This design was run with a modified .lib file in place of the original IHP SG13G2 PDK's. Gate delays, capacitances and power were changed (see the excerpt below), so these are not the results of the original IHP SG13G2. The PDK's .lef, .gds and wire RC files are unchanged.

==> src/rtl/comp_arb_pipe.sv <==
// comp_arb_pipe: round-robin merge of CHANNELS valid/ready inputs into a
// DEPTH-entry FIFO whose head drives a channel-tagged valid/ready output.
// Optional build macro COMP_ARB_PIPE_STATS_EN adds io_stall_cycles, a
// saturating 16-bit count of cycles where a producer was valid but no
// channel was granted.
module comp_arb_pipe #(
   parameter int unsigned WIDTH    = 8,
   parameter int unsigned CHANNELS = 3,
   parameter int unsigned DEPTH    = 2,
   // derived widths; leave at their defaults
   parameter int unsigned CW       = (CHANNELS > 1) ? $clog2(CHANNELS) : 1,
   parameter int unsigned NW       = $clog2(DEPTH + 1)
) (
   input  logic                      clock,
   input  logic                      reset,
   input  logic [CHANNELS*WIDTH-1:0] io_in_data,
   input  logic [CHANNELS-1:0]       io_in_valid,
   output logic [CHANNELS-1:0]       io_in_ready,
   output logic [WIDTH-1:0]          io_out_data,
   output logic [CW-1:0]             io_out_chan,
   output logic                      io_out_valid,
   input  logic                      io_out_ready,
   output logic [NW-1:0]             io_count
`ifdef COMP_ARB_PIPE_STATS_EN
   ,
   output logic [15:0]               io_stall_cycles
`endif
);

   localparam int unsigned PW = (DEPTH > 1) ? $clog2(DEPTH) : 1;
   localparam int unsigned EW = CW + WIDTH;

   // FIFO state
   logic [EW-1:0]       mem [DEPTH];
   logic [PW-1:0]       wr_ptr;
   logic [PW-1:0]       rd_ptr;
   logic [NW-1:0]       count;

   // arbiter state and decode
   logic [CW-1:0]       last_grant;
   logic [CW-1:0]       idx_hi;
   logic [CW-1:0]       idx_lo;
   logic                found_hi;
   logic                found_lo;
   logic [CW-1:0]       gnt_idx;
   logic                gnt_found;
   logic [CHANNELS-1:0] grant_oh;
   logic [WIDTH-1:0]    in_word;
   logic                not_full;
   logic                push;
   logic                pop;

   // Round-robin search: first valid channel above last_grant, else first
   // valid channel at or below it (the wrap-around half).
   always_comb begin
      found_hi = 1'b0;
      found_lo = 1'b0;
      idx_hi   = '0;
      idx_lo   = '0;
      for (int i = 0; i < int'(CHANNELS); i++) begin
         if (!found_hi && io_in_valid[i] && (i > int'(last_grant))) begin
            found_hi = 1'b1;
            idx_hi   = CW'(i);
         end
         if (!found_lo && io_in_valid[i] && (i <= int'(last_grant))) begin
            found_lo = 1'b1;
            idx_lo   = CW'(i);
         end
      end
      gnt_found = found_hi | found_lo;
      gnt_idx   = found_hi ? idx_hi : idx_lo;
   end

   // One-hot grant and data select for the granted channel
   always_comb begin
      grant_oh = '0;
      in_word  = '0;
      for (int i = 0; i < int'(CHANNELS); i++) begin
         if (gnt_found && (gnt_idx == CW'(i))) begin
            grant_oh[i] = 1'b1;
            in_word     = io_in_data[i*WIDTH +: WIDTH];
         end
      end
   end

   // Ready only when there is room; a pop in the same cycle does not open a slot
   assign not_full     = (count < NW'(DEPTH));
   assign io_in_ready  = (!reset && not_full) ? grant_oh : '0;
   assign push         = |(io_in_valid & io_in_ready);
   assign pop          = io_out_valid & io_out_ready;

   assign io_out_valid = (count != '0);
   assign io_count     = count;
   assign {io_out_chan, io_out_data} = mem[rd_ptr];

   // FIFO storage: write {chan, data} at the write pointer on a push
   always_ff @(posedge clock or posedge reset) begin
      if (reset) begin
         for (int i = 0; i < int'(DEPTH); i++) begin
            mem[i] <= '0;
         end
      end else if (push) begin
         mem[wr_ptr] <= {gnt_idx, in_word};
      end
   end

   // Pointers and occupancy; push+pop together leaves count unchanged
   always_ff @(posedge clock or posedge reset) begin
      if (reset) begin
         wr_ptr <= '0;
         rd_ptr <= '0;
         count  <= '0;
      end else begin
         if (push) begin
            wr_ptr <= wr_ptr + PW'(1);
         end
         if (pop) begin
            rd_ptr <= rd_ptr + PW'(1);
         end
         case ({push, pop})
            2'b10:   count <= count + NW'(1);
            2'b01:   count <= count - NW'(1);
            default: count <= count;
         endcase
      end
   end

   // Last granted channel moves only on an accepted input word
   always_ff @(posedge clock or posedge reset) begin
      if (reset) begin
         last_grant <= CW'(CHANNELS - 1);
      end else if (push) begin
         last_grant <= gnt_idx;
      end
   end

`ifdef COMP_ARB_PIPE_STATS_EN
   logic stall_c;

   assign stall_c = (|io_in_valid) && (io_in_ready == '0);

   // Saturating count of cycles where some producer waited without a grant
   always_ff @(posedge clock or posedge reset) begin
      if (reset) begin
         io_stall_cycles <= '0;
      end else if (stall_c && (io_stall_cycles != 16'hFFFF)) begin
         io_stall_cycles <= io_stall_cycles + 16'd1;
      end
   end
`endif

endmodule

==> config.mk <==
export PLATFORM = ihp-sg13g2
export DESIGN_NAME = comp_arb_pipe
export DESIGN_NICKNAME = d
export VERILOG_FILES = /design/src/rtl/comp_arb_pipe.sv
export SDC_FILE = /design/constraint.sdc
export NUM_CORES = 1
export LEC_CHECK = 0
export ABC_AREA = 1
export BUFFER_PORTS_ARGS = -buffer_cell sg13g2_buf_4
export CORE_MARGIN = 20
export CORE_UTILIZATION = 25
export CTS_BUF_LIST = sg13g2_buf_4 sg13g2_buf_8 sg13g2_buf_16
export DETAILED_ROUTE_END_ITERATION = 16
export LIB_FILES = /design/modified/sg13g2_stdcell_typ_1p20V_25C.lib
export PLACE_DENSITY = 0.56
export REMOVE_ABC_BUFFERS = 1
export SLEW_MARGIN = 20
export SYNTH_ARGS = -nofsm -noshare
export SYNTH_HDL_FRONTEND = slang
export SYNTH_SLANG_ARGS = --single-unit
==> constraint.sdc <==
create_clock -name clock -period 2 [get_ports clock]
set_input_delay 0.5 -clock clock [delete_from_list [all_inputs] [get_ports clock]]
set_output_delay 0.5 -clock clock [all_outputs]
set_load 0.005 [all_outputs]
==> ihp-sg13g2_excerpts/config.mk <==
# Excerpt of ihp-sg13g2/config.mk
# The design's config.mk overrides what is set with ?=.
export DONT_USE_CELLS += \
sg13g2_lgcp_1 \
sg13g2_sighold \
sg13g2_slgcp_1 \
sg13g2_dfrbp_2
export MIN_ROUTING_LAYER    ?= Metal2
export MAX_ROUTING_LAYER    ?= Metal5
==> ihp-sg13g2_excerpts/tech.lef <==
# Excerpt of ihp-sg13g2/lef/sg13g2_tech.lef
LAYER Metal1
  TYPE ROUTING ;
  DIRECTION HORIZONTAL ;
  PITCH 0.42 ;
  WIDTH 0.16 ;
END Metal1
LAYER Metal2
  TYPE ROUTING ;
  DIRECTION VERTICAL ;
  PITCH 0.48 ;
  WIDTH 0.20 ;
END Metal2
LAYER Metal3
  TYPE ROUTING ;
  DIRECTION HORIZONTAL ;
  PITCH 0.42 ;
  WIDTH 0.20 ;
END Metal3
LAYER Metal4
  TYPE ROUTING ;
  DIRECTION VERTICAL ;
  PITCH 0.48 ;
  WIDTH 0.20 ;
END Metal4
LAYER Metal5
  TYPE ROUTING ;
  DIRECTION HORIZONTAL ;
  PITCH 0.42 ;
  WIDTH 0.20 ;
END Metal5
# Excerpt of ihp-sg13g2/lef/sg13g2_stdcell.lef
SITE CoreSite
  CLASS CORE ;
  SIZE 0.48 BY 3.78 ;
END CoreSite
==> ihp-sg13g2_excerpts/setRC.tcl <==
# Excerpt of ihp-sg13g2/setRC.tcl
# Resistance in kohm and capacitance in pF, per um of wire. Final timing uses extracted values instead.
set_layer_rc -layer Metal2 -resistance 2.53519E-03 -capacitance 1.69121E-04
set_layer_rc -layer Metal3 -resistance 1.54329E-03 -capacitance 1.82832E-04
set_layer_rc -layer Metal4 -resistance 6.31424E-04 -capacitance 1.66454E-04
set_layer_rc -layer Metal5 -resistance 6.84051E-04 -capacitance 8.57431E-05
set_wire_rc -signal -resistance 2.07259E-03 -capacitance 1.73072E-04
set_wire_rc -clock -resistance 2.48603E-03 -capacitance 1.44812E-04
==> ihp-sg13g2_excerpts/modified/cells.lib <==
/* modified .lib: these are not the original PDK's values */
/* An excerpt, not the whole library; the values are the modified ones that the flow read. Cells:
   for some kinds of gate, the type with the most total area after synthesis (run 1). It also covers
   part of the worst setup path after synthesis (run 1). Some of that path's arcs have their delay
   table, with only the index points near the path's slews and loads. The other tables are samples,
   cut to their first index points. Other cells, attributes and tables are omitted. */
/* /design/modified/sg13g2_stdcell_typ_1p20V_25C.lib (modified) */
library (sg13g2_stdcell_typ_1p20V_25C) {
  delay_model : table_lookup;
  capacitive_load_unit (1,pf);
  leakage_power_unit : "1pW";
  time_unit : "1ns";
  voltage_unit : "1V";
  nom_voltage : 1.2;
  power_lut_template (POWER_7x7ds1) {
    variable_1 : input_transition_time;
    variable_2 : total_output_net_capacitance;
  }
  lu_table_template (TIMING_DELAY_7x7ds1) {
    variable_1 : input_net_transition;
    variable_2 : total_output_net_capacitance;
  }
  power_lut_template (passive_POWER_7x1ds1) {
    variable_1 : input_transition_time;
  }
  cell (sg13g2_a21oi_1) {
    area : 9.072;
    cell_leakage_power : 69.831;
    pin (Y) {
      direction : "output";
      function : "!((A1*A2)+B1)";
      timing () {
        related_pin : "A1";
        timing_sense : negative_unate;
        timing_type : combinational;
        cell_rise (TIMING_DELAY_7x7ds1) {
          index_1 ("0.0186, 0.0966");
          index_2 ("0.001, 0.0234, 0.039");
          values ( \
            "0.0450338, 0.171555, 0.257987", \
            "0.0697419, 0.202716, 0.289554" \
          );
        }
      }
    }
    pin (A1) {
      direction : "input";
      capacitance : 0.00289336;
      rise_capacitance : 0.00286648;
      fall_capacitance : 0.00292024;
    }
    pin (A2) {
      direction : "input";
      capacitance : 0.00292751;
      rise_capacitance : 0.00297199;
      fall_capacitance : 0.00288303;
    }
    pin (B1) {
      direction : "input";
      capacitance : 0.00276316;
      rise_capacitance : 0.00283085;
      fall_capacitance : 0.00269548;
    }
  }
  cell (sg13g2_buf_2) {
    area : 9.072;
    pin (X) {
      direction : "output";
      function : "A";
      timing () {
        related_pin : "A";
        timing_sense : positive_unate;
        timing_type : combinational;
        cell_fall (TIMING_DELAY_7x7ds1) {
          index_1 ("0.0186, 0.0966, 0.174");
          index_2 ("0.001, 0.0468");
          values ( \
            "0.0378496, 0.0759922", \
            "0.0603438, 0.0992924", \
            "0.0751328, 0.115262" \
          );
        }
      }
    }
    pin (A) {
      direction : "input";
      capacitance : 0.00301215;
      rise_capacitance : 0.00306245;
      fall_capacitance : 0.00296185;
    }
  }
  cell (sg13g2_buf_4) {
    area : 14.5152;
    cell_leakage_power : 192.292;
    pin (X) {
      direction : "output";
      function : "A";
    }
    pin (A) {
      direction : "input";
      capacitance : 0.00425747;
      rise_capacitance : 0.00443808;
      fall_capacitance : 0.00407688;
    }
  }
  cell (sg13g2_dfrbpq_1) {
    area : 48.9888;
    cell_leakage_power : 336.941;
    pin (Q) {
      direction : "output";
      function : "IQ";
      timing () {
        related_pin : "CLK";
        timing_sense : non_unate;
        timing_type : rising_edge;
        cell_rise (TIMING_DELAY_7x7ds1) {
          index_1 ("0.0186, 0.0966");
          index_2 ("0.001, 0.0234");
          values ( \
            "0.121923, 0.172814", \
            "0.151229, 0.202568" \
          );
        }
      }
    }
    pin (CLK) {
      direction : "input";
      capacitance : 0.00274198;
      rise_capacitance : 0.00293966;
      fall_capacitance : 0.00251136;
      internal_power () {
        rise_power (passive_POWER_7x1ds1) {
          index_1 ("0.0186, 0.0966, 0.174");
          values ( \
            "0.00762229, 0.00735574, 0.00737396" \
          );
        }
      }
    }
    pin (D) {
      direction : "input";
      capacitance : 0.00140542;
      rise_capacitance : 0.00139543;
      fall_capacitance : 0.00141542;
    }
    pin (RESET_B) {
      direction : "input";
      capacitance : 0.00503579;
      rise_capacitance : 0.00504562;
      fall_capacitance : 0.0050276;
    }
    ff (IQ,IQN) {
      clear : "RESET_B'";
      clocked_on : "CLK";
      next_state : "D";
    }
  }
  cell (sg13g2_inv_1) {
    area : 5.4432;
    cell_leakage_power : 23.3112;
    pin (Y) {
      direction : "output";
      function : "!(A)";
      timing () {
        related_pin : "A";
        timing_sense : negative_unate;
        timing_type : combinational;
        cell_fall (TIMING_DELAY_7x7ds1) {
          index_1 ("0.0186, 0.0966");
          index_2 ("0.001, 0.0234");
          values ( \
            "0.0149129, 0.0541111", \
            "0.0297632, 0.0883875" \
          );
        }
      }
    }
    pin (A) {
      direction : "input";
      capacitance : 0.00338359;
      rise_capacitance : 0.00344466;
      fall_capacitance : 0.00332254;
    }
  }
  cell (sg13g2_mux2_1) {
    area : 18.144;
    cell_leakage_power : 152.73;
    pin (X) {
      direction : "output";
      function : "(!S*A0)+(S*A1)";
      timing () {
        related_pin : "A0";
        timing_sense : positive_unate;
        timing_type : combinational;
        cell_rise (TIMING_DELAY_7x7ds1) {
          index_1 ("0.0186, 0.0966");
          index_2 ("0.001, 0.0234, 0.039");
          values ( \
            "0.0637652, 0.120764, 0.156591", \
            "0.0924288, 0.149696, 0.185601" \
          );
        }
      }
      internal_power () {
        related_pin : "S";
        rise_power (POWER_7x7ds1) {
          index_1 ("0.0186, 0.0966");
          index_2 ("0.001, 0.0234");
          values ( \
            "0.00571837, 0.00595814", \
            "0.00566082, 0.00588844" \
          );
        }
      }
    }
    pin (A0) {
      direction : "input";
      capacitance : 0.00394838;
      rise_capacitance : 0.00400867;
      fall_capacitance : 0.00388807;
    }
    pin (A1) {
      direction : "input";
      capacitance : 0.00409615;
      rise_capacitance : 0.0041562;
      fall_capacitance : 0.00403609;
    }
    pin (S) {
      direction : "input";
      capacitance : 0.00717144;
      rise_capacitance : 0.00723716;
      fall_capacitance : 0.00710572;
    }
  }
  cell (sg13g2_nand3b_1) {
    area : 12.7008;
    cell_leakage_power : 51.1191;
    pin (Y) {
      direction : "output";
      function : "!(!A_N*B*C)";
      timing () {
        related_pin : "A_N";
        timing_sense : positive_unate;
        timing_type : combinational;
        cell_rise (TIMING_DELAY_7x7ds1) {
          index_1 ("0.0186, 0.0966");
          index_2 ("0.001, 0.0234, 0.039");
          values ( \
            "0.0450245, 0.09799, 0.133522", \
            "0.0724445, 0.125929, 0.161581" \
          );
        }
      }
    }
    pin (A_N) {
      direction : "input";
      capacitance : 0.00251149;
      rise_capacitance : 0.00254535;
      fall_capacitance : 0.00247763;
    }
    pin (B) {
      direction : "input";
      capacitance : 0.00335959;
      rise_capacitance : 0.00347903;
      fall_capacitance : 0.00324014;
    }
    pin (C) {
      direction : "input";
      capacitance : 0.00337852;
      rise_capacitance : 0.0035156;
      fall_capacitance : 0.00324144;
    }
  }
  cell (sg13g2_nor2_1) {
    area : 7.2576;
    cell_leakage_power : 33.9986;
    pin (Y) {
      direction : "output";
      function : "!(A+B)";
      timing () {
        related_pin : "A";
        timing_sense : negative_unate;
        timing_type : combinational;
        cell_rise (TIMING_DELAY_7x7ds1) {
          index_1 ("0.0186, 0.0966");
          index_2 ("0.001, 0.0234, 0.039");
          values ( \
            "0.0247493, 0.102021, 0.154991", \
            "0.0387103, 0.120384, 0.173531" \
          );
        }
      }
      timing () {
        related_pin : "B";
        timing_sense : negative_unate;
        timing_type : combinational;
        cell_fall (TIMING_DELAY_7x7ds1) {
          index_1 ("0.0186, 0.0966");
          index_2 ("0.001, 0.0234");
          values ( \
            "0.0129438, 0.043507", \
            "0.0254859, 0.0706708" \
          );
        }
      }
      internal_power () {
        related_pin : "B";
        rise_power (POWER_7x7ds1) {
          index_1 ("0.0186, 0.0966");
          index_2 ("0.001, 0.0234, 0.039");
          values ( \
            "0.00180351, 0.00214083, 0.00214286", \
            "0.00173615, 0.00193633, 0.001965" \
          );
        }
      }
    }
    pin (A) {
      direction : "input";
      capacitance : 0.00419614;
      rise_capacitance : 0.00415681;
      fall_capacitance : 0.00423547;
    }
    pin (B) {
      direction : "input";
      capacitance : 0.0040283;
      rise_capacitance : 0.00413002;
      fall_capacitance : 0.00392657;
    }
  }
  cell (sg13g2_nor3_2) {
    area : 16.3296;
    pin (Y) {
      direction : "output";
      function : "!(A+B+C)";
      timing () {
        related_pin : "C";
        timing_sense : negative_unate;
        timing_type : combinational;
        cell_rise (TIMING_DELAY_7x7ds1) {
          index_1 ("0.0186, 0.0966");
          index_2 ("0.001, 0.0468, 0.078");
          values ( \
            "0.0273158, 0.14958, 0.230548", \
            "0.0410212, 0.166875, 0.248266" \
          );
        }
      }
    }
    pin (A) {
      direction : "input";
      capacitance : 0.00794837;
      rise_capacitance : 0.0078576;
      fall_capacitance : 0.00803915;
    }
    pin (B) {
      direction : "input";
      capacitance : 0.00793748;
      rise_capacitance : 0.00793521;
      fall_capacitance : 0.00793975;
    }
    pin (C) {
      direction : "input";
      capacitance : 0.00768915;
      rise_capacitance : 0.00792555;
      fall_capacitance : 0.00745275;
    }
  }
  cell (sg13g2_xor2_1) {
    area : 14.5152;
    cell_leakage_power : 118.283;
    pin (X) {
      direction : "output";
      function : "(A^B)";
      timing () {
        related_pin : "A";
        timing_sense : non_unate;
        timing_type : combinational;
        cell_rise (TIMING_DELAY_7x7ds1) {
          index_1 ("0.0186, 0.0966");
          index_2 ("0.001, 0.0234");
          values ( \
            "0.0534408, 0.173507", \
            "0.079479, 0.203628" \
          );
        }
      }
    }
    pin (A) {
      direction : "input";
      capacitance : 0.00620489;
      rise_capacitance : 0.00627874;
      fall_capacitance : 0.00613103;
    }
    pin (B) {
      direction : "input";
      capacitance : 0.00554646;
      rise_capacitance : 0.00563411;
      fall_capacitance : 0.00545881;
    }
  }
}
(results with the modified .lib)
After elaboration in Yosys (flattened, before gate mapping)
Index checks and enable logic that the tools add are counted.
{"block": "word_totals", "n_memories": 0, "latchBits": 0, "out_inout_bits": 16, "ff_bits": 26, "wordCells": 71, "in_bits": 30, "ram_bits": 0, "mem_bits_ro": 0}
{"block": "classes", "n_bitwise": 5, "n_reduce_logical": 20, "order_cmp": 8, "n_mux": 24, "mul": 0, "n_div": 0, "n_shift": 0, "n_eq_ne": 4, "addsub": 4}
{"operator": "$mux 10", "n": 4}
{"operator": "$mux 8", "n": 3}
{"operator": "$bwmux 20", "n": 1}
{"operator": "$logic_and 1x1->1", "n": 12}
{"operator": "$demux 10 s1", "n": 1}
{"operator": "$mux 1", "n": 10}
{"operator": "$mux 2", "n": 3}
{"operator": "$eq 2x1->1 const B", "n": 2}
{"operator": "$eq 2x2->1 const B", "n": 2}
{"operator": "$ge 2x2->1 const B", "n": 2}
{"operator": "$logic_not 1->1", "n": 4}
{"operator": "$not 1->2", "n": 2}
{"operator": "$pmux 2 s2", "n": 1}
{"operator": "$reduce_bool 2->1", "n": 2}
{"operator": "$and 3x3->3", "n": 1}
{"operator": "$mux 3", "n": 1}
{"operator": "$reduce_or 3->1", "n": 1}
{"operator": "$add 1x1->1 const B", "n": 2}
{"operator": "$add 2x1->2 const B", "n": 1}
{"operator": "$gt 1x2->1 const A", "n": 1}
{"operator": "$gt 2x2->1 const A", "n": 1}
{"operator": "$le 1x2->1 const A", "n": 1}
{"operator": "$le 2x2->1 const A", "n": 1}
{"operator": "$logic_not 2->1", "n": 1}
{"operator": "5 further kinds", "n": 5}

Logic depth before layout (Yosys ltp)
Gate-level depths: netlist (run 1).
{"block": "depth", "ltp_word": 18, "depth_mapped": 12, "ltp_nobuf": 12}

Worst setup path after synthesis (run 1)
Ideal clock, no wire load.
{"block": "synth_timing", "kind": "in2out", "startpoint": "input io_in_valid[0]", "endpoint": "output io_in_ready[0]", "required_time_ns": 1.500, "path_slack_ns": 0.653, "cell_stages": 6, "arrival_time_ns": 0.847, "path_buffers": 1, "cell_sequence": "inv_1 > nor2_1 > nor2_1 > buf_2 > nor3_2 > nor2b_1"}
{"block": "synth_via", "elab_chain_cells": 14, "word_cells_on_any_way": 17, "classes_between": "8 x mux; 1 x bitwise; 8 x reduce/logical"}
{"element": "start: declaration", "line_no": "17", "text": "input logic [CHANNELS-1:0] io_in_valid,"}
{"element": "$mux 1 (*)", "line_no": "65", "text": "if (!found_lo && io_in_valid[i] && (i <= int'(last_grant))) begin"}
{"element": "$logic_not 1->1", "line_no": "65"}
{"element": "$logic_and 1x1->1 (2 in a row)", "line_no": "65"}
{"element": "$mux 1", "line_no": "65"}
{"element": "$logic_not 1->1", "line_no": "65"}
{"element": "$logic_and 1x1->1 (2 in a row)", "line_no": "65"}
{"element": "$mux 2", "line_no": "65"}
{"element": "$mux 2", "line_no": "71", "text": "gnt_idx = found_hi ? idx_hi : idx_lo;"}
{"element": "$logic_not 2->1", "line_no": "79", "text": "if (gnt_found && (gnt_idx == CW'(i))) begin"}
{"element": "$logic_and 1x1->1 (*)", "line_no": "79"}
{"element": "$mux 1 (*)", "line_no": "79"}
{"element": "$mux 3 (*)", "line_no": "88", "text": "assign io_in_ready = (!reset && not_full) ? grant_oh : '0;"}
{"element": "end: declaration", "line_no": "18", "text": "output logic [CHANNELS-1:0] io_in_ready,"}
Mark *: on every way between the ends. The rest lies on a longest branch, timed or not.

Worst setup path after layout (run 1)
{"block": "layout_timing", "startpoint": "input io_in_valid[0]", "endpoint": "output io_in_ready[1]"}
{"block": "layout_via", "elab_chain_cells": 14, "word_cells_on_any_way": 17, "classes_between": "1 x eq/ne; 8 x mux; 1 x bitwise; 7 x reduce/logical"}
{"element": "$mux 1 (*)", "line_no": "65"}
{"element": "$logic_not 1->1", "line_no": "65"}
{"element": "$logic_and 1x1->1 (2 in a row)", "line_no": "65"}
{"element": "$mux 1", "line_no": "65"}
{"element": "$logic_not 1->1", "line_no": "65"}
{"element": "$logic_and 1x1->1 (2 in a row)", "line_no": "65"}
{"element": "$mux 2", "line_no": "65"}
{"element": "$mux 2", "line_no": "71"}
{"element": "$eq 2x1->1", "line_no": "79"}
{"element": "$logic_and 1x1->1 (*)", "line_no": "79"}
{"element": "$mux 1 (*)", "line_no": "79"}
{"element": "$mux 3 (*)", "line_no": "88"}
Marks and branches as above.

The excerpt's cells in the synthesized netlist (run 1)
{"lib_cell": "dfrbpq_1", "n": 26, "total_area_um2": 1273.7}
{"lib_cell": "nor2_1", "n": 77, "total_area_um2": 558.8}
{"lib_cell": "mux2_1", "n": 9, "total_area_um2": 163.3}
{"lib_cell": "nand3b_1", "n": 8, "total_area_um2": 101.6}
{"lib_cell": "inv_1", "n": 14, "total_area_um2": 76.2}
{"lib_cell": "a21oi_1", "n": 4, "total_area_um2": 36.3}
{"lib_cell": "nor3_2", "n": 1, "total_area_um2": 16.3}
{"lib_cell": "buf_4", "n": 1, "total_area_um2": 14.5}
{"lib_cell": "xor2_1", "n": 1, "total_area_um2": 14.5}
{"lib_cell": "buf_2", "n": 1, "total_area_um2": 9.1}
{"lib_cell": "other types (10)", "n": 47, "total_area_um2": 430.0}
{"lib_cell": "total", "n": 189, "total_area_um2": 2694.4}

Worst setup path after synthesis (run 1), arc by arc
Ideal clock, no wire load.
{"block": "synth_path_start", "kind": "in2out", "input_arrival_ns": 0.5000}
{"lib_cell": "inv_1", "pins": "A->Y", "edges": "rise->fall", "input_transition_ns": 0.0000, "fanout": 2, "load_pF": 0.0079, "cell_delay_ns": 0.0220, "t_out_ns": 0.5220}
{"lib_cell": "nor2_1", "pins": "A->Y", "edges": "fall->rise", "input_transition_ns": 0.0201, "fanout": 1, "load_pF": 0.0041, "cell_delay_ns": 0.0358, "t_out_ns": 0.5578}
{"lib_cell": "nor2_1", "pins": "B->Y", "edges": "rise->fall", "input_transition_ns": 0.0310, "fanout": 2, "load_pF": 0.0108, "cell_delay_ns": 0.0292, "t_out_ns": 0.5870}
{"lib_cell": "buf_2", "pins": "A->X", "edges": "fall->fall", "input_transition_ns": 0.0265, "fanout": 10, "load_pF": 0.0364, "cell_delay_ns": 0.0697, "t_out_ns": 0.6567}
{"lib_cell": "nor3_2", "pins": "C->Y", "edges": "fall->rise", "input_transition_ns": 0.0415, "fanout": 9, "load_pF": 0.0296, "cell_delay_ns": 0.1084, "t_out_ns": 0.7652}
{"lib_cell": "nor2b_1", "pins": "B_N->Y", "edges": "rise->rise", "input_transition_ns": 0.1291, "fanout": 1, "load_pF": 0.0050, "cell_delay_ns": 0.0814, "t_out_ns": 0.8466}
{"block": "synth_path_end", "arrival_time_ns": 0.8466, "required_time_ns": 1.5000, "path_slack_ns": 0.6534}

(results with the modified .lib)
==> reports/metrics.csv, run 1 <==
stage,metric,value,unit
route,routed length per instance,25.1,um
setup_path,crit path kind,in2out,
logic_synthesis,Syn Std Cell Area,2690,um2
placed_design,RD Place Congestion,0.502,
power,Worst VDD drop,2.65,mV
job,max-cap viol count,0,
route,Initial DRT Pass Iterations,4,
timing,Peak Freq,0.661,GHz
power,Power Total,1840,uW
clock_tree,post_cts resized,0,
grt,vias in the first global route,1421,
clock_tree,# Post-CTS Setup Buffers,0,
grt,GRT Total Usage,4.30,%
placed_design,dpl cell area,3400,um2
timing,Layout Skew,0.00267,ns
route,vias,1300,
finish,Ant. Diodes,0,
setup_path,Crit Path Max Fanout,6,
finish,area occupied by multi-input gates,1290,um2
grt,grt ovf,0,
timing,Rel. slew slack,92.4,%
logic_synthesis,sequential share of the synthesized area,47.3,%
timing,final hold violations,0,
setup_path,Worst EP arrival,1.01,ns
setup_path,Crit path required time,1.50,ns
timing,Final Critical Period,1.51,ns
timing,"Slew Viols, Final",0,
grt,antenna violations before repair,0,
floorplan,IO Pins,46,
clock_tree,CTS tree,done,
timing,max-fanout violation count,0,
setup_path,Register-to-Register Setup Slack,0.85,ns
clock_tree,clk root buf,buf_4,
clock_tree,CTS Hold Bufs,0,
grt,largest net degree at the start of global routing,9,
logic_synthesis,Yosys warning count,1,
clock_tree,"CTS clk-pin slew, worst paths",0.03,ns
timing,fin crit share,75.7,%
finish,"most common cell after layout, fill and taps aside",nor2_1,
logic_synthesis,Netlist cell types,20,
clock_tree,CTS Buffer Depth,2,
placed_design,Setup WS pre-CTS,0.475,ns
finish,final net count,280,
logic_synthesis,multiplexer share of the synthesized area,6.06,%
floorplan,core area,10100,um2
floorplan,Die H,144,um
finish,final design instance area without fill,3490,um2
finish,most frequent cells in the layout,"nor2_1 (77), buf_4 (50), dfrbpq_1 (26), inv_1 (16), nor2b_1 (14)",
logic_synthesis,Mean Syn Cell Area,14.3,um2
power,pwr dens,529,nW/um2
finish,Synth-to-Final Area Change,29.4,%
finish,Reg area,1270,um2
setup_path,CP Launch Type,input port,
setup_path,Critical Path Sink Type,primary output,
clock_tree,"Clk Latency, worst-skew pair",0.12,ns
floorplan,row count,26,
floorplan,Chip Width,144,um
run_status,status,finished clean,
logic_synthesis,post-synthesis compound-gate area fraction,1.35,%
placed_design,placed cell count,243,
floorplan,Tapcells,0,
logic_synthesis,XOR/XNOR share of the synthesized area,0.539,%
clock_tree,total CTS buffers,5,
placed_design,# port buffers,45,
finish,final non-filler cell total,250,
timing,Slew @ Worst Pin,0.191,ns
finish,fillers,684,
clock_tree,clk sink count,26,
placed_design,DP Wirelength,5.15,mm
grt,first-pass GRT wire length,9.55,mm
worst_hold_path,HP Class,reg2reg,
logic_synthesis,Cells after Synth,189,
route,final wirelength,6.28,mm
finish,share of layout cells above drive strength 1,25.2,%
route,Routed Antenna Nets,0,
route,DRC Markers,0,
timing,post-route setup slack,0.487,ns
floorplan,Die ar.,20700,um2
route,vias per inst,5.20,
power,Leak,0.176,uW
route,Initial DRC Count,26,
logic_synthesis,simple-gate share of the synthesized area,40.0,%
timing,Total Neg Setup Slack,0,ns
floorplan,Starting Density,26.6,%
timing,Finish-stage setup viols,0,
logic_synthesis,"FF+latch count, synth",26,
clock_tree,CTS H-tree lvls,2,
logic_synthesis,largest family of logic cells by synthesized area,simple AND/OR/NAND/NOR gates,
timing,setup repair after global routing missed its margin,false,
==> state kept, by name, summed over array words and instances, names as in the netlist <==
signal      count
io_count        2
last_grant      2
mem            20
rd_ptr          1
wr_ptr          1
==> synthesized netlist by cell type <==
cell type	number	area [um2]
buf_4	1	14.5
inv_2	3	21.8
mux2_1	9	163
nor3_2	1	16.3
dfrbpq_1	26	1270
a21oi_1	4	36.3
nor2_1	77	559
nor2b_1	14	127
nor2b_2	1	12.7
xor2_1	1	14.5
buf_1	1	7.26
nand3_1	8	72.6
buf_2	1	9.07
nand2_1	10	72.6
nand2_2	2	21.8
nor3_1	2	18.1
nor2_2	5	54.4
inv_1	14	76.2
nor4_2	1	21.8
nand3b_1	8	102
==> worst paths after layout <==
kind,startpoint,end,cells after the start
max reg2reg,last_grant[1],mem[8],13
min,mem[19],mem[19],2
min reg2reg,mem[19],mem[19],2
min in group asynchronous,reset,last_grant[0],2
max,io_in_valid[0],io_in_ready[1],7
max in group asynchronous,reset,mem[14],4
==> cells by family (layout without fill, tap and decap cells) <==
group                     count (synthesis)  in the layout
AOI/OAI and AO/OA                         4              4
xor gates and xnor gates                  1              1
buffers and inverters                    20             81
DFF                                      26             26
muxes                                     9              9
and+or+nand+nor                         129            129
==> metal layers <==
metal   wire length, um  vias up  GRT usage, %
Metal3             2790       14          6.84
Metal4               80        2             0
Metal5                4        -             0
Metal2             3400      552          10.8
Metal1                -      732             -
==> metrics by stage <==
step                      utilization [%]  hold WS [ns]
after global placement               33.6         0.216
after detailed placement             33.6         0.216
after CTS                            34.4         0.224
final                                34.4         0.222
after floorplan                         -         0.207
after global routing                 34.4         0.234
==> power by group <==
group | switching (uW) | total (uW) | internal (uW)
clock network | 116 | 186 | 69.0
logic | 449 | 799 | 350
registers | 135 | 859 | 725
==> area by class of cell <==
class / count / area share, %
clock inverter: 2 / 0.312
timing repair buffer: 57 / 21.2
sequential: 26 / 36.5
clock buffer: 5 / 2.08
multi-input combinational: 143 / 37.0
inverter: 17 / 2.81
==> critical path: stages <==
cell	delay (ns)
buf_4	0.03
inv_1	0.03
nor2_1	0.02
nor2_1	0.13
nand2_1	0.15
nor2_1	0.07
buf_4	0.06
(Power assumes the default switching activity.)
==> inputs of run 2 (changes only) <==
Clock period 2 ns to 1.6 ns, I/O delays scaled along.
(results with the modified .lib)
==> run 2 against run 1 <==
Clock-buffer cell count unchanged. Worst hold slack improved by 0.0016 ns. Routed wire length decreased by 1.4%. Core utilization about the same. Highest routed layer is now Metal4.
==> reports/metrics.csv, run 2 (synthesis results as in run 1) <==
stage,metric,value,unit,change
run_status,status,finished clean,,
clock_tree,clk root buf,buf_4,,
route,routed length per instance,24.8,um,-1.4%
clock_tree,clk sink count,26,,unchanged
finish,share of layout cells above drive strength 1,25.6,%,+0.40 points
power,P_sw,865,uW,+24%
timing,Slew @ Worst Pin,0.261,ns,+0.0701 ns
worst_hold_path,HP Class,reg2reg,,
job,max-cap viol count,0,,unchanged
clock_tree,CTS H-tree lvls,2,,unchanged
power,combinational power share,43.6,%,+0.3 points
timing,final hold violations,0,,unchanged
setup_path,Critical Path Max Stage Delay,0.20,ns,+0.05 ns
timing,max-fanout violation count,0,,unchanged
setup_path,crit path kind,in2out,,
setup_path,Worst EP arrival,0.98,ns,-0.03 ns
placed_design,DP Wirelength,5.01,mm,-2.7%
setup_path,Crit Path Max Fanout,8,,+2
route,final wirelength,6.19,mm,-1.4%
timing,fin crit share,86.5,%,
route,vias per inst,5.28,,+1.5%
route,Initial DRC Count,29,,+12%
setup_path,Critical Path Sink Type,primary output,,
route,Routed Antenna Nets,0,,unchanged
worst_hold_path,WHS Endpoint,mem[15],,
finish,final core occ,34.4,%,about the same
grt,grt ovf,0,,unchanged
clock_tree,CTS Buffer Depth,2,,unchanged
setup_path,Register-to-Register Setup Slack,0.50,ns,-0.35 ns
finish,Synth-to-Final Area Change,29.5,%,about the same
setup_path,crit-path cells,"buf_4, inv_1, nor2_1, nor2_1, nand2_1, nor2_1, buf_4",,
clock_tree,CTS tree,done,,
power,Seq pwr share,46.4,%,-0.2 points
setup_path,CP top delay family,simple AND/OR/NAND/NOR gates,,
floorplan,IO Pins,46,,unchanged
clock_tree,# Post-CTS Setup Buffers,0,,unchanged
timing,Final Critical Period,1.38,ns,
finish,final design instance area without fill,3490,um2,about the same
timing,Rel. slew slack,89.6,%,-2.8 points
placed_design,dpl cell area,3410,um2,about the same
route,DRC Markers,0,,unchanged
setup_path,Crit path required time,1.20,ns,-0.30 ns
worst_hold_path,worst hold start,mem[15],,
clock_tree,post_cts resized,0,,unchanged
floorplan,Chip Width,144,um,unchanged
setup_path,reg-to-reg startpoint,last_grant[1],,
power,Cell Int Power,1430,uW,+25%
clock_tree,total CTS buffers,5,,unchanged
power,Sw Ratio,37.7,%,-0.29 points
power,pwr dens,658,nW/um2,+24%
timing,"Slew Viols, Final",0,,unchanged
power,Leak,0.175,uW,-0.32%
setup_path,r2r worst-path depth,11,,-2
setup_path,most frequent CP cell,nor2_1,,
placed_design,RD Place Congestion,0.497,,-1.1%
power,Worst VDD drop,5.31,mV,+100%
grt,vias in the first global route,1479,,+4.1%
timing,Layout Skew,0.00321,ns,+0.000539 ns
power,Clk pwr share,10.0,%,about the same
setup_path,CP Buf/Inv Count,3,,unchanged
finish,max FFs per register,20,,unchanged
timing,setup repair after global routing missed its margin,false,,
setup_path,Reg-to-Reg End,mem[9],,
floorplan,Die H,144,um,unchanged
timing,Peak Freq,0.722,GHz,
floorplan,Tapcells,0,,unchanged
floorplan,Starting Density,26.6,%,unchanged
clock_tree,"CTS clk-pin slew, worst paths",0.03,ns,about the same
floorplan,row count,26,,unchanged
finish,most frequent cells in the layout,"nor2_1 (77), buf_4 (50), dfrbpq_1 (26), inv_1 (16), nor2b_1 (14)",,
clock_tree,CTS Hold Bufs,0,,unchanged
floorplan,Die ar.,20700,um2,unchanged
clock_tree,"Clk Latency, worst-skew pair",0.12,ns,about the same
grt,GRT Total Usage,4.26,%,-0.035 points
timing,Total Neg Setup Slack,0,ns,unchanged
placed_design,# port buffers,45,,unchanged
grt,antenna violations before repair,0,,unchanged
finish,"most common cell after layout, fill and taps aside",nor2_1,,
floorplan,core area,10100,um2,unchanged
timing,Finish-stage setup viols,0,,unchanged
finish,final net count,280,,unchanged
finish,Ant. Diodes,0,,unchanged
setup_path,CP max-delay cell,nor2_1,,
finish,Top reg by flops,mem,,
worst_hold_path,hold depth,2,,unchanged
setup_path,CP Launch Type,input port,,
grt,largest net degree at the start of global routing,9,,unchanged
grt,first-pass GRT wire length,9.53,mm,-0.23%
route,vias,1319,,+1.5%
route,Initial DRT Pass Iterations,4,,unchanged
## run 2: through the flow
| stage | std cells | power [uW] | setup slack, ns | hold slack, ns |
|---|---|---|---|---|
| 5_1_grt | 250 | 2480 | 0.152 | 0.228 |
| 6_report | 250 | 2300 | 0.215 | 0.224 |
| 2_1_floorplan | 186 | 1630 | 0.400 | 0.207 |
| 4_1_cts | 250 | 2350 | 0.221 | 0.225 |
| 3_5_place_dp | 243 | 2110 | 0.221 | 0.217 |
| 3_3_place_gp | 243 | 2100 | 0.254 | 0.217 |
## run 2: how the worst max path moves through the flow
| stage | endpoint | cells after the start | startpoint | slack (ns) |
|---|---|---|---|---|
| after floorplan | io_in_ready[1] | 5 | io_in_valid[0] | 0.40 |
| after global placement | io_in_ready[1] | 7 | io_in_valid[0] | 0.25 |
| after detailed placement | io_in_ready[1] | 7 | io_in_valid[0] | 0.22 |
| after CTS | io_in_ready[1] | 7 | io_in_valid[0] | 0.22 |
| after global routing | io_in_ready[1] | 7 | io_in_valid[0] | 0.15 |
| final | io_in_ready[1] | 7 | io_in_valid[0] | 0.22 |
## run 2: power by group through the flow
| stage | combinational [uW] | clock [uW] | sequential (uW) |
|---|---|---|---|
| finish | 1000 | 230 | 1070 |
| global route | 1130 | 257 | 1090 |
| CTS | 1040 | 238 | 1070 |
| detailed placement | 1030 | 0 | 1080 |
| global placement | 1020 | 0 | 1080 |
| floorplan | 576 | 0 | 1050 |
## run 2: worst register-to-register path: stages (launching register included)
cell and delay [ns]:
dfrbpq_1 0.16, inv_2 0.04, nor2_2 0.04, nor2_1 0.02, nor2_1 0.20, nor4_2 0.07
nor2_2 0.10, inv_2 0.05, nor2_1 0.17, buf_2 0.11, nor2_1 0.02, nor2_1 0.03
## run 2: metal layers
metal / share of wire, % / wire length, um / up-vias / global-route usage [%]
Metal1: - / - / 734 / -
Metal2: 52 / 3220 / 578 / 9.98
Metal3: 47 / 2930 / 7 / 7.35
Metal4: 0.71 / 44 / 0 / 0
Metal5: 0 / 0 / - / 0
## run 2: area by class of cell
cell class              count  area [um2]
repair buffers             57         742
inverters                  17        98.0
clock inverters             2        10.9
flip-flops and latches     26        1270
multi-input cells         143        1290
clock buffers               5        72.6
fillers                   695        6650
==> inputs of run 3 (changes only) <==
Settings changed: ABC_AREA 1 to unset.
(results with the modified .lib)
==> run 3 against run 2 <==
Non-clock buffer count increased by 2. Clock power about the same. Routed wire length decreased by 7.4%. Critical path type unchanged. Highest routed layer unchanged.
==> reports/metrics.csv, run 3 <==
stage,metric,value,unit,change
run_status,status,finished clean,,
timing,max-fanout violation count,0,,unchanged
clock_tree,CTS Buffer Depth,2,,unchanged
floorplan,Chip Width,142,um,-1.5%
grt,first-pass GRT wire length,8.56,mm,-10%
timing,Finish-stage setup viols,0,,unchanged
setup_path,r2r worst-path depth,5,,-6
finish,max FFs per register,20,,unchanged
route,DRC Markers,0,,unchanged
route,Routed Antenna Nets,0,,unchanged
floorplan,row count,26,,unchanged
timing,Peak Freq,0.787,GHz,+8.9%
logic_synthesis,Mean Syn Cell Area,17.5,um2,+23%
route,Metal2 wire length,2.88,mm,-10%
finish,share of layout cells above drive strength 1,26.2,%,+0.61 points
grt,largest net degree at the start of global routing,9,,unchanged
clock_tree,total CTS buffers,5,,unchanged
clock_tree,post_cts resized,0,,unchanged
finish,Synth-to-Final Area Change,28.1,%,
floorplan,Tapcells,0,,unchanged
setup_path,CP Launch Type,input port,,
grt,GRT Total Usage,3.99,%,-0.27 points
finish,final core occ,33.3,%,-1.1 points
clock_tree,# Post-CTS Setup Buffers,0,,unchanged
clock_tree,clk sink count,26,,unchanged
setup_path,Critical Path Sink Type,primary output,,
logic_synthesis,Synth top area share,49.3,%,+2.0 points
timing,Layout Skew,0.00252,ns,-0.000697 ns
finish,final net count,236,,-16%
floorplan,core area,9950,um2,-1.9%
floorplan,IO Pins,46,,unchanged
floorplan,Die H,142,um,-1.5%
clock_tree,CTS tree,done,,
timing,Slew @ Worst Pin,0.179,ns,-0.0823 ns
logic_synthesis,Cells after Synth,148,,-22%
worst_hold_path,HP Class,reg2reg,,
timing,fin crit share,79.5,%,-7.1 points
timing,Total Neg Setup Slack,0,ns,unchanged
setup_path,Register-to-Register Setup Slack,0.74,ns,+0.24 ns
logic_synthesis,largest area contributor in the netlist,dfrbpq_1,,
route,routed length per instance,27.8,um,+12%
placed_design,RD Place Congestion,0.484,,-2.7%
timing,Rel. slew slack,92.9,%,+3.3 points
route,Initial DRT Pass Iterations,4,,unchanged
route,vias per inst,5.74,,+8.8%
logic_synthesis,most frequent cell after synthesis,dfrbpq_1,,
timing,Final Critical Period,1.27,ns,-0.113 ns
logic_synthesis,sequential share of the synthesized area,49.3,%,+2.0 points
finish,Ant. Diodes,0,,unchanged
clock_tree,clk root buf,buf_4,,
logic_synthesis,Synth Flop Type,dfrbpq_1,,
route,final wirelength,5.73,mm,-7.4%
finish,most frequent cells in the layout,"buf_4 (50), dfrbpq_1 (26), a21oi_1 (25), nor2_1 (19)",,
timing,"Slew Viols, Final",0,,unchanged
grt,grt ovf,0,,unchanged
clock_tree,CTS Hold Bufs,0,,unchanged
logic_synthesis,Syn Std Cell Area,2590,um2,-4.0%
floorplan,Die ar.,20100,um2,-2.9%
setup_path,Worst EP arrival,0.87,ns,-0.11 ns
timing,setup repair after global routing missed its margin,false,,
grt,antenna violations before repair,0,,unchanged
clock_tree,"Clk Latency, worst-skew pair",0.12,ns,about the same
setup_path,Crit path required time,1.20,ns,about the same
grt,vias in the first global route,1304,,-12%
power,Power Total,2150,uW,-6.3%
finish,final non-filler cell total,206,,-18%
finish,"most common cell after layout, fill and taps aside",buf_4,,
route,Initial DRC Count,30,,+3.4%
power,pwr dens,649,nW/um2,-1.3%
timing,hold slack final,0.226,ns,+0.00206 ns
setup_path,crit path kind,in2out,,
worst_hold_path,hold depth,2,,unchanged
power,Leak,0.177,uW,+1.1%
timing,final hold violations,0,,unchanged
finish,fillers,674,,-3.0%
clock_tree,CTS H-tree lvls,2,,unchanged
logic_synthesis,Synth top cells by count,"dfrbpq_1 (26), a21oi_1 (25), nor2_1 (19)",,
placed_design,placed cell count,199,,-18%
logic_synthesis,Yosys warning count,1,,unchanged
power,Worst VDD drop,3.32,mV,-37%
job,max-cap viol count,0,,unchanged
placed_design,DP Wirelength,4.73,mm,-5.6%
setup_path,Crit Path Max Fanout,6,,-2
placed_design,# port buffers,45,,unchanged
route,Metal3 wire len,2.79,mm,-4.9%
route,Metal4 WL,65,um,+48%
floorplan,Starting Density,26.0,%,-0.59 points
logic_synthesis,Area contributors post-synth,"dfrbpq_1 (49%), mux2_1 (9.8%), a21oi_1 (8.8%), nor2_1 (5.3%), a221oi_1 (4.5%)",,
logic_synthesis,"FF+latch count, synth",26,,unchanged
logic_synthesis,Netlist cell types,22,,+10%
route,vias,1182,,-10%
clock_tree,"CTS clk-pin slew, worst paths",0.03,ns,about the same
finish,Top reg by flops,mem,,
==> run 3: cell types whose count changed in the layout (fill, tap and decap cells not counted), sizes merged, moves of 12 or more <==
cell	previous run	this run
nor2	82	19
a21oi	4	25
inv	19	7
nor2b	15	2
and2	0	12
==> run 3: path summary, 6_finish.rpt <==
| kind | from | end |
|---|---|---|
| max | io_in_valid[2] | io_in_ready[1] |
| min | mem[1] | mem[1] |
| max reg2reg | last_grant[0] | mem[12] |
| min reg2reg | mem[1] | mem[1] |
| max in group asynchronous | reset | mem[9] |
| min in group asynchronous | reset | io_count[1] |
==> run 3: worst max-delay path: stages <==
cell and delay [ns]:
buf_4 0.04, a21o_1 0.12, a21oi_1 0.15, and2_1 0.11, buf_4 0.05
==> run 3: stage by stage <==
stage	area (um2)	setup slack, ns
floorplan	2470	0.413
finish	3310	0.329
detailed placement	3230	0.320
CTS	3310	0.318
global placement	3230	0.329
global route	3310	0.278
==> run 3: layout make-up <==
class / instances / area [um2] / area share, %
clock buffers: 5 / 72.6 / 2.19
repair buffers: 59 / 755 / 22.8
clock inverters: 2 / 10.9 / 0.329
multi-input cells: 109 / 1170 / 35.4
inverters: 5 / 27.2 / 0.821
flip-flops and latches: 26 / 1270 / 38.4
==> run 3: cells by family after synthesis <==
logic type,after synthesis,share of synthesized area (%)
xor gates and xnor gates,4,2.25
DFF,26,49.3
muxes,14,9.82
buffers and inverters,13,5.33
and+or+nand+nor,51,17.0
AOI/OAI and AO/OA,40,16.3
==> run 3: routing by layer <==
metal | vias to the layer above | GRT usage, % | share of wire (%)
Metal5 | - | 0 | 0
Metal4 | 0 | 0 | 1.1
Metal3 | 12 | 6.79 | 49
Metal2 | 516 | 9.49 | 50
Metal1 | 654 | - | -
==> run 3: power by group <==
part,internal (uW),switching [uW]
clock,86.2,146
sequential,908,164
combinational,426,420
